File: src/rtl/kira_mem_pkg.sv
// Shared memory-side types: store buffer entry layout and byte-lane helpers.
package kira_mem_pkg;

    localparam int WORD_OFF_W = 2;
    localparam int SB_WADDR_W = 30;

    typedef logic [3:0] byte_en_t;

    typedef struct packed {
        logic [SB_WADDR_W-1:0] word_addr;
        logic [31:0]           data;
        byte_en_t              mask;
    } sb_entry_t;

    function automatic logic [31:0] merge_bytes(
        input logic [31:0] old_d,
        input logic [31:0] new_d,
        input byte_en_t    m
    );
        logic [31:0] r;
        r = old_d;
        for (int i = 0; i < 4; i++) begin
            if (m[i]) r[8*i +: 8] = new_d[8*i +: 8];
        end
        return r;
    endfunction

endpackage

File: src/rtl/sb_match.sv
// One store buffer entry checked against the load in MEM.
module sb_match
    import kira_mem_pkg::*;
(
    input  logic                  valid,
    input  sb_entry_t             entry,
    input  logic [SB_WADDR_W-1:0] ld_word,
    input  byte_en_t              ld_mask,
    output logic                  hit
);

    assign hit = valid
              && (entry.word_addr == ld_word)
              && |(entry.mask & ld_mask);

endmodule

File: src/rtl/store_buffer.sv
// In-order store buffer between the MEM-stage aligner and the data memory
// write port, with tail write-merging and load hazard detection.
module store_buffer
    import kira_mem_pkg::*;
#(
    parameter int DEPTH    = 4,
    parameter int ADDR_W   = 32,
    parameter bit MERGE_EN = 1
) (
    input  logic                     clk,
    input  logic                     rst_n,
    input  logic                     st_valid,
    output logic                     st_ready,
    input  logic [ADDR_W-1:0]        st_addr,
    input  logic [31:0]              st_data,
    input  logic [3:0]               st_mask,
    output logic                     mem_req,
    input  logic                     mem_gnt,
    output logic [ADDR_W-1:0]        mem_addr,
    output logic [31:0]              mem_wdata,
    output logic [3:0]               mem_we,
    input  logic [ADDR_W-1:0]        ld_addr,
    input  logic [3:0]               ld_mask,
    output logic                     ld_hazard,
    output logic                     empty,
    output logic [$clog2(DEPTH):0]   count
);

    localparam int PW = $clog2(DEPTH);
    localparam int CW = PW + 1;
    localparam int WA = ADDR_W - WORD_OFF_W;

    sb_entry_t             ent [DEPTH];
    logic [DEPTH-1:0]      vld;
    logic [DEPTH-1:0]      hit;
    logic [PW-1:0]         head;
    logic [PW-1:0]         tail;
    logic [PW-1:0]         tailm1;
    logic [CW-1:0]         cnt;
    logic [SB_WADDR_W-1:0] st_word;
    logic [SB_WADDR_W-1:0] ld_word;
    logic                  accept;
    logic                  merge;
    logic                  push;
    logic                  pop;
    logic                  unused_off;

    // Entries hold word addresses only; the byte offset bits are dropped.
    always_comb begin
        st_word = '0;
        ld_word = '0;
        st_word[WA-1:0] = st_addr[ADDR_W-1:WORD_OFF_W];
        ld_word[WA-1:0] = ld_addr[ADDR_W-1:WORD_OFF_W];
    end

    assign unused_off = ^{st_addr[WORD_OFF_W-1:0], ld_addr[WORD_OFF_W-1:0]};

    assign tailm1   = tail - 1'b1;
    assign st_ready = rst_n && (cnt < CW'(DEPTH));
    assign mem_req  = rst_n && (cnt != '0);
    assign empty    = !rst_n || (cnt == '0);
    assign count    = cnt;
    assign accept   = st_valid && st_ready && (st_mask != 4'b0000);
    assign pop      = mem_req && mem_gnt;

    // Head is excluded from merging since it may be mid-handshake.
    assign merge = MERGE_EN
                && accept
                && (cnt >= CW'(2))
                && (ent[tailm1].word_addr == st_word);
    assign push  = accept && !merge;

    assign mem_addr  = {ent[head].word_addr[WA-1:0], {WORD_OFF_W{1'b0}}};
    assign mem_wdata = ent[head].data;
    assign mem_we    = ent[head].mask;

    always_ff @(posedge clk) begin
        if (!rst_n) begin
            head <= '0;
            tail <= '0;
            cnt  <= '0;
            vld  <= '0;
        end else begin
            if (push) begin
                vld[tail] <= 1'b1;
                tail      <= tail + 1'b1;
            end
            if (pop) begin
                vld[head] <= 1'b0;
                head      <= head + 1'b1;
            end
            if (push && !pop) begin
                cnt <= cnt + 1'b1;
            end else if (!push && pop) begin
                cnt <= cnt - 1'b1;
            end
        end
    end

    always_ff @(posedge clk) begin
        if (push) begin
            ent[tail] <= '{word_addr: st_word, data: st_data, mask: st_mask};
        end
        if (merge) begin
            ent[tailm1].data <= merge_bytes(ent[tailm1].data, st_data, st_mask);
            ent[tailm1].mask <= ent[tailm1].mask | st_mask;
        end
    end

    for (genvar i = 0; i < DEPTH; i++) begin : g_match
        sb_match u_match (
            .valid   (vld[i]),
            .entry   (ent[i]),
            .ld_word (ld_word),
            .ld_mask (ld_mask),
            .hit     (hit[i])
        );
    end

    assign ld_hazard = rst_n && |hit;

endmodule

File: config.mk
export PLATFORM = asap7
export DESIGN_NAME = store_buffer
export DESIGN_NICKNAME = d
export VERILOG_FILES = /design/src/rtl/kira_mem_pkg.sv /design/src/rtl/sb_match.sv /design/src/rtl/store_buffer.sv
export SDC_FILE = /design/constraint.sdc
export NUM_CORES = 1
export LEC_CHECK = 0
export BUFFER_PORTS_ARGS = -buffer_cell BUFx2_ASAP7_75t_R
export CAP_MARGIN = 25
export CORE_AREA = 2.5 2.5 22.2 37.1
export CORNER = WC
export DETAILED_ROUTE_END_ITERATION = 8
export DIE_AREA = 0 0 24.7 39.6
export HOLD_SLACK_MARGIN = 12.0
export PLACE_DENSITY = 0.7
export SYNTH_ARGS = -nofsm -noshare
export SYNTH_HDL_FRONTEND = slang
export SYNTH_SLANG_ARGS = --single-unit
File: constraint.sdc
# times in ps, capacitances in fF
create_clock -name clk -period 1000 [get_ports clk]
set_clock_uncertainty 20 [all_clocks]
set_input_delay 150 -clock clk [delete_from_list [all_inputs] [get_ports clk]]
set_output_delay 150 -clock clk [all_outputs]
set_load 0.5 [all_outputs]
==> impl_metrics.toml, run 1 <==
[timing]
worst_pin_slew_ps = 274
finalCriticalPeriod_ps = 940
hold_viol = 0
fmax_ghz = 1.06
setup_violations = 0
rsz0062_at_grt = "no"
relSlewSlack = 0.145
finalSetupTns_ps = 0
slew_viol_final = 0
fin_crit_sh = 0.940

[clock_tree]
root_buffer = "BUFx8"
cts_resized = 0
clock-sinks = 277
hold_buffers = 0
clock_path_buffers = 3
cts_setup_buffers = 0
cts_tree = "done"
path_clk_slew_ps = 28
htreeDepth = 1
cts_buffers = 17
clk_latency_ps = 129

[worst_hold_path]
min_path_type = "input pin to flop"

[power_and_ir_drop]
power_density_nw_per_um2 = 3360
irDropWorstVdd_mv = 1.39
p_leak_nw = 3510
power_w = 0.000964

[logic_synthesis]
netlist_top_cells_area = "DFFHQNx1 30%, AO21x1 13%, NAND2x1 10%"
synth_area_um2 = 268
netlist.area_leader.share = 0.301
yosysWarnings = 1
yosysTopAreaCell = "DFFHQNx1"
synthCells = 2325
synthDistinctLibCells = 33
ys_seq_elements = 277
ys_top_cells_by_count = "389 x AO21x1, 316 x NAND2x1, 277 x DFFHQNx1"
syn_area_per_cell_um2 = 0.115
yosysSeqAreaShare = 0.301
synthArstFlopShare = 0
yosysMostFrequentCell = "AO21x1"
ys.flop_type = "DFFHQNx1"

[final_layout]
fin_util = 0.426
nNetsFinal = 2493
drive_gt1_frac = 0.341
n_antenna_cell = 0
area_delta_synth_final_pct = 6.86
stdcell_area_um2 = 287

[routing]
drt_iter0_drc = 523
m4WireLength_um = 857
wl_m3_um = 4010
drc = 0
wl_m2_um = 2420
vias = 21200
ant_nets = 0
via_per_inst = 7.99
drt_first_pass_iters = 6
drt-total-wl_um = 7910
wl_per_cell_um = 2.98

[worst_setup_path]
crit_arrival_ps = 1021
cpMaxStageDelayCell = "DFFHQNx3"
max_stage_delay_ps = 138
critPathLaunchType = "flop"
cp_data_required_time_ps = 1081
worstPathMaxFanout = 47
cp_cell_sequence = "BUFx6f -> AND2x2 -> AO21x1 -> AND3x1 -> OR4x1 -> OR5x1 -> OR5x1 -> OA211x2 -> OAI21x1 -> BUFx2 -> OA21x2"
crit_path_frequent_cell = "OR5x1"
endpoint_kind = "flop"
crit_type = "flop to flop"

[place]
place_congestion = 0.668
port_buffers = 176
dpl.hpwl_um = 5870
place_area_um2 = 280

[outcome]
outcome = "finished clean"

[floorplan]
die_area_um2 = 978
io_pins = 183
initial_core_util = 0.398
num_rows = 127
core_area_um2 = 674
die_h_um = 39.6
die_w_um = 24.7

[grt]
grt_overflow = 0
grt_max_degree = 83
grt_pass1_vias = 19100
grt_usage = 0.0921
grt_pass1_wl_um = 11300

[job]
maxCapViolCount = 0
final timing paths:
path	depth (start not counted)	from	slack, ps	to
worst max-delay path	11	tail[0]	60	ent[3][22]
worst min-delay path	2	st_addr[13]	44	ent[0][47]
worst max register to register	11	tail[0]	60	ent[3][22]
worst min register to register	1	vld[2]	77	vld[2]
power breakdown:
part / switching [W] / total (W) / internal [W] / leakage, nW
clock: 0.0000971 / 0.000195 / 0.0000974 / 136
sequential: 0.0000753 / 0.000428 / 0.000352 / 875
combinational: 0.000138 / 0.000342 / 0.000201 / 2500
kinds of logic (layout without fill, tap and decap cells):
family | after synthesis | after routing | synth area share
AOI/OAI and AO/OA | 836 | 836 | 0.318
and+or+nand+nor | 717 | 717 | 0.244
buffers and inverters | 413 | 483 | 0.0887
DFF | 277 | 277 | 0.301
xor gates and xnor gates | 81 | 81 | 0.0484
other | 1 | 2 | 0.000163
stage by stage:
step | hold slack, ps | setup slack (ps) | std cells
2_1_floorplan | 63.7 | 256 | 2326
3_3_place_gp | 73.6 | 85.1 | 2620
3_5_place_dp | 70.4 | 81.7 | 2620
4_1_cts | 39.2 | 80.8 | 2650
5_1_grt | 38.9 | 41.6 | 2650
6_report | 43.6 | 60.2 | 2650
area by class of cell:
type	count	area, um^2
Tie cell	2	0.0875
Inverter	229	10.1
Fill cell	3360	387
Sequential cell	277	80.9
Timing Repair Buffer	224	17.8
Tap cell	254	7.41
Multi-Input combinational cell	1634	164
Clock inverter	8	1.02
Clock buffer	22	5.73
cell usage in the layout (no fill, tap or decap), types with 3 or more instances in the layout:
master / instances
AND3x1: 26
OAI21x1: 4
AND2x2: 120
OAI22x1: 30
XNOR2x2: 68
BUFx8: 3
DFFHQNx1: 273
BUFx16f: 14
AOI211x1: 4
OR4x1: 31
OA21x2: 216
BUFx3: 12
AND4x1: 4
INVx1: 226
DFFHQNx3: 4
BUFx6f: 12
OR3x1: 10
BUFx5: 9
AO22x1: 23
AO21x1: 387
OR2x2: 9
AO221x1: 24
NAND2x1: 316
NOR2x1: 153
BUFx2: 192
AOI21x1: 12
OA211x2: 127
XOR2x2: 13
AND5x1: 3
NOR3x1: 18
OR5x1: 27
AO32x1: 3
INVx3: 4
registers in the layout, indices dropped and copies added (netlist names), named ones only:
signal	count
count	3
ent	264
tail	2
head	2
vld	4
metal layers:
| metal | global-route usage | vias to the layer above | part of all wire |
|---|---|---|---|
| M3 | 0.201 | 1406 | 0.51 |
| M6 | 0.000187 | 10 | 0.00051 |
| M4 | 0.0274 | 263 | 0.11 |
| M5 | 0.0442 | 12 | 0.073 |
| M7 | 0.00501 | - | 0.0062 |
| M1 | - | 7985 | - |
| M2 | 0.170 | 11500 | 0.31 |
worst max-delay path: cells and delay by family, from the launching register on:
family,cells,cell delay [ps]
compound gates,4,251
flops,1,138
buf+inv,2,145
simple gates,5,331
No activity file was read; power rests on OpenSTA's default activity.
==> inputs of run 2 (changes only) <==
--- a/config.mk
+++ b/config.mk
@@ -7,12 +7,12 @@
 export LEC_CHECK = 0
 export BUFFER_PORTS_ARGS = -buffer_cell BUFx2_ASAP7_75t_R
 export CAP_MARGIN = 25
-export CORE_AREA = 2.5 2.5 22.2 37.1
+export CORE_AREA = 2.5 2.5 27.4 46.2
 export CORNER = WC
 export DETAILED_ROUTE_END_ITERATION = 8
-export DIE_AREA = 0 0 24.7 39.6
+export DIE_AREA = 0 0 29.9 48.7
 export HOLD_SLACK_MARGIN = 12.0
-export PLACE_DENSITY = 0.7
+export PLACE_DENSITY_LB_ADDON = 0.3
 export SYNTH_ARGS = -nofsm -noshare
 export SYNTH_HDL_FRONTEND = slang
 export SYNTH_SLANG_ARGS = --single-unit
==> run 2 against run 1 <==
Sequential share of layout area fell by 0.50 points. Via count fell by 1.5%. Critical path type unchanged. Worst setup slack improved by 3.6 ps. Highest routed layer is now M5. Die area rose by 49%. Clock power rose by 31%. Power rose by 6.6%. Clock-buffer cell count rose by 2. Fmax rose by 0.38%. Combinational power barely moved.
==> impl_metrics.toml, run 2 (synthesized netlist as in run 1, its figures left out) <==
[outcome]
outcome = "finished clean"

[timing]
finalCriticalPeriod_ps = 936
hold_viol = 0
slew_viol_final = 0
worst_pin_slew_ps = 259
fmax_ghz = 1.07
rsz0062_at_grt = "no"
finalSetupTns_ps = 0
setup_violations = 0
fin_crit_sh = 0.936
relSlewSlack = 0.191

[worst_setup_path]
critPathLaunchType = "flop"
cp_data_required_time_ps = 1064
cp_cell_sequence = "BUFx6f -> OA211x2 -> AO21x1 -> XNOR2x2 -> OR5x1 -> NOR3x1 -> AND3x1 -> BUFx2 -> OR4x1 -> BUFx3 -> OA21x2"
path_buf_inv = 3
crit_type = "flop to flop"
worstPathMaxFanout = 62
endpoint_kind = "flop"
max_stage_delay_ps = 121
cpMaxStageDelayCell = "DFFHQNx3"
crit_arrival_ps = 1000
crit_family = "compound AO/OA/AOI/OAI gates"

[power_and_ir_drop]
p_leak_nw = 3580
irDropWorstVdd_mv = 1.47
power_density_nw_per_um2 = 3520
power_w = 0.00103

[floorplan]
die_area_um2 = 1460
initial_core_util = 0.249
num_rows = 161
die_h_um = 48.7
core_area_um2 = 1080
io_pins = 183
die_w_um = 29.9

[grt]
grt_pass1_wl_um = 12500
grt_pass1_vias = 18200
grt_overflow = 0
grt_max_degree = 64
grt_usage = 0.0717

[routing]
drt_iter0_drc = 461
via_per_inst = 7.67
wl_per_cell_um = 3.33
drt_first_pass_iters = 4
drc = 0
vias = 20900
ant_nets = 0
drt-total-wl_um = 9060

[clock_tree]
root_buffer = "BUFx16f"
htreeDepth = 1
clk_latency_ps = 110
cts_buffers = 18
hold_buffers = 0
cts_setup_buffers = 0
clock-sinks = 277
clock_path_buffers = 3
cts_resized = 0
cts_tree = "done"
path_clk_slew_ps = 24

[final_layout]
final_cells = 2721
fin_util = 0.270
area_delta_synth_final_pct = 8.79
layout_common_cells = "387 x AO21x1, 316 x NAND2x1, 273 x DFFHQNx1"
drive_gt1_frac = 0.342
nNetsFinal = 2496
n_antenna_cell = 0
regMostFlops = "ent"
final_common_cell = "AO21x1"
largest_reg_flops = 264
stdcell_area_um2 = 292

[place]
dpl.hpwl_um = 6810
place_congestion = 0.648
port_buffers = 176
dp_cells = 2690
place_area_um2 = 282

[worst_hold_path]
min_path_type = "input pin to flop"

[job]
maxCapViolCount = 0
## run 2: cell type report
| type | instances | area (um^2) |
|---|---|---|
| Fill cell | 5115 | 788 |
| Multi-Input combinational cell | 1634 | 164 |
| Sequential cell | 277 | 80.9 |
| Timing Repair Buffer | 226 | 17.9 |
| Inverter | 229 | 10.1 |
| Tap cell | 322 | 9.39 |
| Clock buffer | 24 | 8.59 |
| Clock inverter | 7 | 1.28 |
| Tie cell | 2 | 0.0875 |
## run 2: final timing paths
kind,start,to,slack [ps],depth (start not counted)
setup / recovery,tail[1],ent[2][58],64,11
hold / removal,st_addr[21],ent[0][55],66,2
setup reg to reg,tail[1],ent[2][58],64,11
hold reg to reg,ent[3][33],ent[3][33],78,2
## run 2: metrics by stage
stage,hold slack (ps),worst slack [ps]
6_report,65.7,63.7
2_1_floorplan,63.7,256
3_3_place_gp,77.4,101
3_5_place_dp,77.0,98.0
5_1_grt,58.6,65.6
4_1_cts,54.5,95.9
## run 2: power by group
group          switching (W)  internal [W]  leakage [nW]
combinational       0.000141      0.000201          2500
sequential         0.0000744      0.000352           875
clock               0.000101      0.000155           202
## run 2: routing by layer
layer	GRT usage	wire, um	up-vias
M5	0.0226	442	0
M2	0.142	3220	11700
M4	0.0248	829	161
M1	-	-	7991
M3	0.157	4570	1022
M6	0	0	0
M7	0	0	-
